==> src/rtl/serial_adder_pkg.sv <==
// serial_adder_pkg: shared FSM state type and default width for the bit-serial adder
package serial_adder_pkg;
  localparam int SA_DEFAULT_WIDTH = 8;
  typedef enum logic [1:0] {IDLE, SHIFT, DONE} state_t;
endpackage

==> src/rtl/serial_adder_if.sv <==
// serial_adder_if: operand/result handshake bundle; SERIAL_ADDER_OVF_EN adds the ovf result bit
interface serial_adder_if #(parameter int WIDTH = serial_adder_pkg::SA_DEFAULT_WIDTH);
  logic             in_valid;
  logic             in_ready;
  logic [WIDTH-1:0] a;
  logic [WIDTH-1:0] b;
  logic             cin;
  logic             out_valid;
  logic             out_ready;
  logic [WIDTH-1:0] sum;
  logic             cout;
  logic             busy;
`ifdef SERIAL_ADDER_OVF_EN
  logic             ovf;
  modport master (output in_valid, a, b, cin, out_ready,
                  input  in_ready, out_valid, sum, cout, busy, ovf);
  modport slave  (input  in_valid, a, b, cin, out_ready,
                  output in_ready, out_valid, sum, cout, busy, ovf);
`else
  modport master (output in_valid, a, b, cin, out_ready,
                  input  in_ready, out_valid, sum, cout, busy);
  modport slave  (input  in_valid, a, b, cin, out_ready,
                  output in_ready, out_valid, sum, cout, busy);
`endif
endinterface

==> src/rtl/sa_bit_slice.sv <==
// sa_bit_slice: one-bit full adder with the running carry flop
module sa_bit_slice (
  input  logic clk,
  input  logic rst_n,
  input  logic load,
  input  logic en,
  input  logic din,
  input  logic a,
  input  logic b,
  output logic s,
  output logic co,
  output logic carry
);
  assign s  = a ^ b ^ carry;
  assign co = (a & b) | ((a ^ b) & carry);
  // carry is seeded with cin on accept, then advances once per shifted bit
  always_ff @(posedge clk or negedge rst_n)
    if (!rst_n) carry <= 1'b0;
    else if (load) carry <= din;
    else if (en) carry <= co;
endmodule

==> src/rtl/serial_adder.sv <==
// serial_adder: LSB-first bit-serial adder, WIDTH cycles per operation; SERIAL_ADDER_OVF_EN adds ovf
module serial_adder
  import serial_adder_pkg::*;
#(
  parameter int WIDTH = SA_DEFAULT_WIDTH
) (
  input logic           clk,
  input logic           rst_n,
  serial_adder_if.slave bus
);
  localparam int CW = $clog2(WIDTH);
  state_t           state, state_nx;
  logic [WIDTH-1:0] a_q, b_q, sh_q, sum_q, sh_nx;
  logic [CW-1:0]    cnt;
  logic             cout_q, s, co, carry, accept, shifting, last;
  assign accept   = (state == IDLE) && bus.in_valid;
  assign shifting = (state == SHIFT);
  assign last     = shifting && (cnt == CW'(WIDTH - 1));
  assign sh_nx    = WIDTH'({s, sh_q} >> 1);
  sa_bit_slice u_slice (
    .clk   (clk),
    .rst_n (rst_n),
    .load  (accept),
    .en    (shifting),
    .din   (bus.cin),
    .a     (a_q[0]),
    .b     (b_q[0]),
    .s     (s),
    .co    (co),
    .carry (carry)
  );
  // state register
  always_ff @(posedge clk or negedge rst_n)
    if (!rst_n) state <= IDLE;
    else state <= state_nx;
  // next state: accept in IDLE, WIDTH shift cycles, hold result until consumed
  always_comb begin
    state_nx = state;
    case (state)
      IDLE:    state_nx = bus.in_valid ? SHIFT : IDLE;
      SHIFT:   state_nx = last ? DONE : SHIFT;
      DONE:    state_nx = bus.out_ready ? IDLE : DONE;
      default: state_nx = IDLE;
    endcase
  end
  // operand shift registers, bit counter, and a separate result copy so sum stays stable while shifting
  always_ff @(posedge clk or negedge rst_n)
    if (!rst_n) begin
      a_q    <= '0;
      b_q    <= '0;
      sh_q   <= '0;
      sum_q  <= '0;
      cnt    <= '0;
      cout_q <= 1'b0;
    end else if (accept) begin
      a_q <= bus.a;
      b_q <= bus.b;
      cnt <= '0;
    end else if (shifting) begin
      a_q  <= a_q >> 1;
      b_q  <= b_q >> 1;
      sh_q <= sh_nx;
      cnt  <= cnt + 1'b1;
      if (last) begin
        sum_q  <= sh_nx;
        cout_q <= co;
      end
    end
`ifdef SERIAL_ADDER_OVF_EN
  logic ovf_q;
  // on the last shift the carry flop holds the carry into the MSB
  always_ff @(posedge clk or negedge rst_n)
    if (!rst_n) ovf_q <= 1'b0;
    else if (last) ovf_q <= carry ^ co;
  assign bus.ovf = ovf_q;
`endif
  assign bus.in_ready  = (state == IDLE);
  assign bus.out_valid = (state == DONE);
  assign bus.busy      = (state != IDLE);
  assign bus.sum       = sum_q;
  assign bus.cout      = cout_q;
endmodule

==> src/flat_wrapper.sv <==
// flat-port wrapper written by rule: the top's interface ports become plain ports
module serial_adder_flat import serial_adder_pkg::*;
#(
  parameter int WIDTH = SA_DEFAULT_WIDTH
)
  (clk, rst_n, bus_in_valid, bus_a, bus_b, bus_cin, bus_out_ready, bus_in_ready, bus_out_valid, bus_sum, bus_cout, bus_busy);
  serial_adder_if #(.WIDTH(WIDTH)) bus_i ();
  input logic clk;
  input logic rst_n;
  input wire logic [$bits(bus_i.in_valid)-1:0] bus_in_valid;
  input wire logic [$bits(bus_i.a)-1:0] bus_a;
  input wire logic [$bits(bus_i.b)-1:0] bus_b;
  input wire logic [$bits(bus_i.cin)-1:0] bus_cin;
  input wire logic [$bits(bus_i.out_ready)-1:0] bus_out_ready;
  output wire logic [$bits(bus_i.in_ready)-1:0] bus_in_ready;
  output wire logic [$bits(bus_i.out_valid)-1:0] bus_out_valid;
  output wire logic [$bits(bus_i.sum)-1:0] bus_sum;
  output wire logic [$bits(bus_i.cout)-1:0] bus_cout;
  output wire logic [$bits(bus_i.busy)-1:0] bus_busy;
  assign bus_i.in_valid = bus_in_valid;
  assign bus_i.a = bus_a;
  assign bus_i.b = bus_b;
  assign bus_i.cin = bus_cin;
  assign bus_i.out_ready = bus_out_ready;
  assign bus_in_ready = bus_i.in_ready;
  assign bus_out_valid = bus_i.out_valid;
  assign bus_sum = bus_i.sum;
  assign bus_cout = bus_i.cout;
  assign bus_busy = bus_i.busy;
  serial_adder #(.WIDTH(WIDTH)) u_core (.clk(clk), .rst_n(rst_n), .bus(bus_i));
endmodule
==> config.mk <==
export PLATFORM = asap7
export DESIGN_NAME = serial_adder_flat
export DESIGN_NICKNAME = d
export VERILOG_FILES = /design/src/rtl/serial_adder_pkg.sv /design/src/rtl/serial_adder_if.sv /design/src/rtl/sa_bit_slice.sv /design/src/rtl/serial_adder.sv /design/src/flat_wrapper.sv
export SDC_FILE = /design/constraint.sdc
export NUM_CORES = 1
export LEC_CHECK = 0
export BUFFER_PORTS_ARGS = -buffer_cell BUFx4_ASAP7_75t_R
export CAP_MARGIN = 15
export CORE_MARGIN = 1
export CORE_UTILIZATION = 57
export CORNER = BC
export CTS_CLUSTER_DIAMETER = 30
export DETAILED_ROUTE_END_ITERATION = 16
export GPL_ROUTABILITY_DRIVEN = 0
export GPL_TIMING_DRIVEN = 1
export PLACE_DENSITY_LB_ADDON = 0.3
export SLEW_MARGIN = 5
export SYNTH_ARGS = -nofsm -noshare
export SYNTH_HDL_FRONTEND = slang
export SYNTH_HIERARCHICAL = 1
export SYNTH_MINIMUM_KEEP_SIZE = 0
export SYNTH_SLANG_ARGS = --single-unit
==> constraint.sdc <==
# times in ps, capacitances in fF
create_clock -name clk -period 180 [get_ports clk]
set_input_delay 18 -clock clk [delete_from_list [all_inputs] [get_ports clk]]
set_output_delay 18 -clock clk [all_outputs]
set_load 5 [all_outputs]
==> results of run 1 <==
final timing paths:
kind | endpoint | slack, ps
min in group asynchronous | u_core/sh_q[4] | 12
max in group asynchronous | u_core/sh_q[5] | 127
worst max register to register | u_core/cnt[1] | 16
worst min-delay path | u_core/a_q[5] | 3
worst max-delay path | bus_busy | 6
worst min register to register | u_core/bus.sum[4] | 40
worst min-delay path: stages:
cell and delay (ps):
BUFx4 15, AND2x2 14, AO31x2 9
stage by stage:
| step | utilization | instance area [sq um] | hold slack [ps] | power [uW] | instances |
|---|---|---|---|---|---|
| 6_report | 0.754 | 38.3 | 3.39 | 1950 | 336 |
| 5_1_grt | 0.754 | 38.3 | 1.16 | 2000 | 336 |
| 4_1_cts | 0.749 | 38.1 | 0.180 | 1940 | 334 |
| 3_5_place_dp | 0.720 | 36.6 | 32.1 | 1720 | 318 |
| 3_3_place_gp | 0.720 | 36.6 | 32.3 | 1710 | 318 |
| 2_1_floorplan | - | 31.9 | 1.10 | 1530 | 237 |
metal layers:
layer  up-vias  track usage  wire length, um
M1         798            -                -
M2        1139        0.175              186
M3         138        0.144              247
M4          24       0.0291               52
M5           0       0.0303               22
M6           0            0                0
M7           -            0                0
cell families (layout without fill, tap and decap cells):
kind of cell | count (synthesis) | in the layout | share of synthesized area
AO/OA/AOI/OAI | 57 | 57 | 0.251
buffers and inverters | 52 | 99 | 0.100
AND/OR/NAND/NOR | 51 | 51 | 0.164
flip-flops | 38 | 38 | 0.475
other | 2 | 38 | 0.00288
adder cells (fa/ha/maj) | 1 | 1 | 0.00673
placed cells by master, fill, tap and decap left out:
cell	Yosys	layout
BUFx6f	2	4
INVx3	3	3
AO32x1	3	3
OA21x2	1	1
AND3x2	1	1
INVx5	1	1
AOI21x1	13	13
TIEHIx1	2	38
AO21x1	18	18
AO21x2	3	3
AO31x2	13	13
NAND2x2	1	1
AND2x2	14	14
INVx2	1	1
NAND3x2	1	1
AND3x1	8	8
DFFASRHQNx1	38	38
BUFx4	0	32
OR5x1	1	1
BUFx3	3	9
OA22x2	1	1
FAx1	1	1
INVx1	34	34
OR3x1	12	12
NAND2x1	1	1
AND4x1	10	10
BUFx2	7	12
OA211x2	4	4
NOR2x1	1	1
BUFx8	0	3
NOR3x1	1	1
OAI21x1	1	1
cell type report:
type / instances / area share
Tap cell: 52 / 0.0396
Inverter: 39 / 0.0487
Tie cell: 38 / 0.0434
Sequential cell: 38 / 0.376
Clock buffer: 8 / 0.0232
Multi-Input combinational cell: 109 / 0.334
Timing Repair Buffer: 52 / 0.134
flip-flops by register name, indices dropped and copies added, names as in the netlist:
name / count
u_core/a_q: 8
u_core/b_q: 8
u_core/bus.cout: 1
u_core/bus.sum: 8
u_core/cnt: 3
u_core/sh_q: 7
u_core/state: 2
u_core/u_slice/carry: 1
where the power goes:
group          switching (uW)  internal [uW]  leakage [uW]  total, uW
Combinational             534            539        0.0137       1070
Clock                     101            112      0.000674        213
Sequential                107            552       0.00447        659
what timing repair did:
item | 4_1_cts | 5_1_grt
setup buffers | 2 | 1
endpoints found under the setup margin | 3 | 1
hold endpoints to repair | 42 | 3
resized for setup | 0 | 1
hold buffers | 6 | 1
==> flow_summary.json, run 1 <==
{
  "fin_skew_ps": 2.82,
  "path_delay_family": "flip-flops",
  "ant_nets": 0,
  "drt-total-wl_um": 509,
  "yosys.area.top_type": "DFFASRHQNx1",
  "cpPeakStageDelay_ps": 52,
  "vias": 2099,
  "synth_cell_types": 31,
  "worstPathMaxFanout": 11,
  "critical_path_buf_inv_count": 3,
  "worst_pin_slew_ps": 67.9,
  "drt_iter0_drc": 59,
  "synth_async_sr_flop_share": 1.00,
  "cts.sinks": 38,
  "n_fill_cell": 264,
  "ir_drop_mv": 11.3,
  "place.detailed.hpwl_um": 369,
  "place.port_buffers": 32,
  "pin_count": 33,
  "relSlewSlack": 0.788,
  "layout.area.seq_sq_um": 14.4,
  "drc": 0,
  "max-cap-violations": 0,
  "max_freq_ghz": 5.76,
  "clk_pin_slew_ps": 24,
  "fin_crit_ps": 174,
  "crit_cells": 4,
  "multi_input_area_sq_um": 12.8,
  "dr.pass1.iters": 4,
  "endpoint_kind": "primary output",
  "synth_area_leaders": "DFFASRHQNx1, AO31x2, AO21x1",
  "die_area_sq_um": 86.4,
  "power_density_nw_per_um2": 50800,
  "rr_worst_depth": 5,
  "ys_seq_area_frac": 0.475,
  "drive_above_1_share": 0.366,
  "coreArea_sq_um": 50.8,
  "synth_seq_cells": 38,
  "fp-row-count": 26,
  "hold_viol": 0,
  "synth_common_cells": "DFFASRHQNx1, INVx1, AO21x1",
  "grt_pass1_wl_um": 861,
  "hp-start": "bus_a[5]",
  "setup_violations": 0,
  "overflow": 0,
  "diodes": 0,
  "nNetsFinal": 305,
  "htreeDepth": 2,
  "rsz0062_at_grt": "false",
  "crit_chain": "BUFx6f -> AND2x2 -> INVx1 -> BUFx4",
  "slew_violations": 0,
  "leakagePower_uw": 0.0189,
  "rr_startpoint": "u_core/state[0]",
  "crit_slowest_cell": "DFFASRHQNx1",
  "routedWlPerCell_um": 1.51,
  "start_util": 0.597,
  "fp.dieH_um": 9.30,
  "holdPathStages": 3,
  "min-delay-path-class": "in -> reg",
  "cp.required_ps": 162,
  "fin_crit_sh": 0.965,
  "grt_max_degree": 39,
  "tns_ps": 0,
  "setup_slack_ps": 6.28,
  "yosysTopAreaCellShare": 0.475,
  "cts_buffer_depth": 2,
  "cts_buffers": 5,
  "track_usage": 0.0768,
  "first_global_vias": 2014,
  "cts_tree": "built",
  "avgSynthCellArea_sq_um": 0.151,
  "critPathKind": "reg -> out",
  "synth_area_sq_um": 30.3,
  "synth.most_common_cell": "DFFASRHQNx1",
  "syn2layout_area_growth_pct": 26.2,
  "status": "finished, final reports clean",
  "die_w_um": 9.30,
  "viasPerCell": 6.25,
  "clock_latency_ps": 38,
  "critPathLaunchType": "flop",
  "worstPathArrival_ps": 156,
  "cts-root-buf": "BUFx2",
  "cp-startpoint": "u_core/state[0]",
  "netlist_instances": 201,
  "yosysWarningCount": 34,
  "synth-main-ff-cell": "DFFASRHQNx1",
  "pre_cts_ws_ps": 16.2
}
Note: power is estimated with default switching activity, not from simulation.
==> run 2: changes to the inputs <==
Settings changed: CORE_ASPECT_RATIO set to 0.5.
==> run 2 against run 1 <==
Effect of this change: clock power about the same; via count rose by 0.19%; cell area is 0.91% lower; non-clock buffer count is 3 higher; cell count decreased by 3.9%; critical path depth fell by 1; utilization up 0.71 points; global-route usage rose by 0.19 points; register-to-register slack lost 6 ps; fmax grew 1.9%; critical path type unchanged.
==> flow_summary.json, run 2 (same netlist as run 1, synthesis figures left out) <==
{
  "status": "finished, final reports clean",
  "coreArea_sq_um": 49.9,
  "rsz0062_at_grt": "false",
  "setup_violations": 0,
  "drc": 0,
  "final_cell_mix": "DFFASRHQNx1, TIEHIx1, INVx1",
  "m4_length_um": 68,
  "start_util": 0.608,
  "ant_nets": 0,
  "first_global_vias": 1984,
  "fin_crit_sh": 0.947,
  "endpoint_kind": "primary output",
  "hp-start": "bus_a[5]",
  "viasPerCell": 6.51,
  "worstPathMaxFanout": 4,
  "power_density_nw_per_um2": 51200,
  "die_area_sq_um": 88.2,
  "instances_no_fill": 323,
  "place.detailed.hpwl_um": 377,
  "critPathKind": "reg -> out",
  "tns_ps": 0,
  "grt_max_degree": 37,
  "ir_drop_mv": 21.5,
  "wl_m3_um": 257,
  "diodes": 0,
  "r2r_slack_ps": 10,
  "leakagePower_uw": 0.0191,
  "cts_tree": "built",
  "p_total_uw": 1940,
  "fp.dieH_um": 7.16,
  "die_w_um": 12.3,
  "place.port_buffers": 32,
  "drt-total-wl_um": 526,
  "max-cap-violations": 0,
  "vias": 2103,
  "holdPathStages": 3,
  "grt_pass1_wl_um": 894,
  "critPathLaunchType": "flop",
  "hold_viol": 0,
  "drive_above_1_share": 0.373,
  "cts_buffer_depth": 2,
  "htreeDepth": 2,
  "r2r_end": "u_core/u_slice/carry",
  "drt_iter0_drc": 60,
  "fp-row-count": 18,
  "worstHoldEndpoint": "u_core/a_q[5]",
  "routedWlPerCell_um": 1.63,
  "final_core_util": 0.761,
  "fin_skew_ps": 3.45,
  "rr_worst_depth": 6,
  "nNetsFinal": 308,
  "cts_resized": 0,
  "wl_m2_um": 181,
  "syn2layout_area_growth_pct": 25.0,
  "worstPathArrival_ps": 153,
  "whs_ps": 3.09,
  "cts-root-buf": "BUFx2",
  "slew_violations": 0,
  "dp_cells": 302,
  "track_usage": 0.0787,
  "max_freq_ghz": 5.86,
  "worst_pin_slew_ps": 69.7,
  "cp.required_ps": 162,
  "relSlewSlack": 0.782,
  "dr.pass1.iters": 3,
  "cts_buffers": 5,
  "top_layer": "M5",
  "overflow": 0,
  "pin_count": 33,
  "min-delay-path-class": "in -> reg",
  "rr_startpoint": "u_core/state[0]",
  "fin_crit_ps": 171,
  "cts.sinks": 38,
  "clock_latency_ps": 38,
  "clk_pin_slew_ps": 27
}
run 2: final cells by class:
cell class	count	area [sq um]
Clock buffer	7	0.773
Clock inverter	1	0.0875
Fill cell	239	11.9
Inverter	39	1.87
Multi-Input combinational cell	109	12.8
Sequential cell	38	14.4
Tap cell	36	1.05
Tie cell	38	1.66
Timing Repair Buffer	55	5.29
run 2: metal layers:
| layer | track usage | vias up |
|---|---|---|
| M1 | - | 804 |
| M2 | 0.176 | 1132 |
| M3 | 0.158 | 145 |
| M4 | 0.0279 | 22 |
| M5 | 0.0248 | 0 |
| M6 | 0 | 0 |
| M7 | 0 | - |
run 2: through the flow:
step	area, sq um	setup slack [ps]
after floorplan	31.9	12.7
after detailed placement	36.0	11.6
after global routing	37.9	5.62
after CTS	37.6	4.36
after global placement	36.0	14.4
final	37.9	9.49
run 2: what timing repair did:
action,4_1_cts,5_1_grt
endpoints found under the setup margin,2,1
hold buffers,7,0
hold endpoints to repair,42,0
setup buffers,2,4
run 2: power breakdown:
group          total, uW  internal (uW)  switching, uW
Combinational       1070            537            532
Sequential           659            552            107
Clock                212            104            108
Total               1940           1190            748
run 2: worst max-delay path by stage:
| stage | depth (start not counted) | end | start | slack [ps] |
|---|---|---|---|---|
| floorplan | 7 | u_core/u_slice/carry | u_core/state[0] | 13 |
| global placement | 5 | u_core/bus.sum[3] | u_core/state[1] | 14 |
| detailed placement | 5 | u_core/cnt[1] | u_core/state[1] | 12 |
| CTS | 4 | bus_out_valid | u_core/state[1] | 4 |
| global route | 3 | bus_out_valid | u_core/state[0] | 6 |
| finish | 3 | bus_out_valid | u_core/state[0] | 9 |
run 2: worst max-delay path: stages (launching register included):
cell	delay, ps
DFFASRHQNx1	55
BUFx3	20
AND2x2	16
BUFx4	22
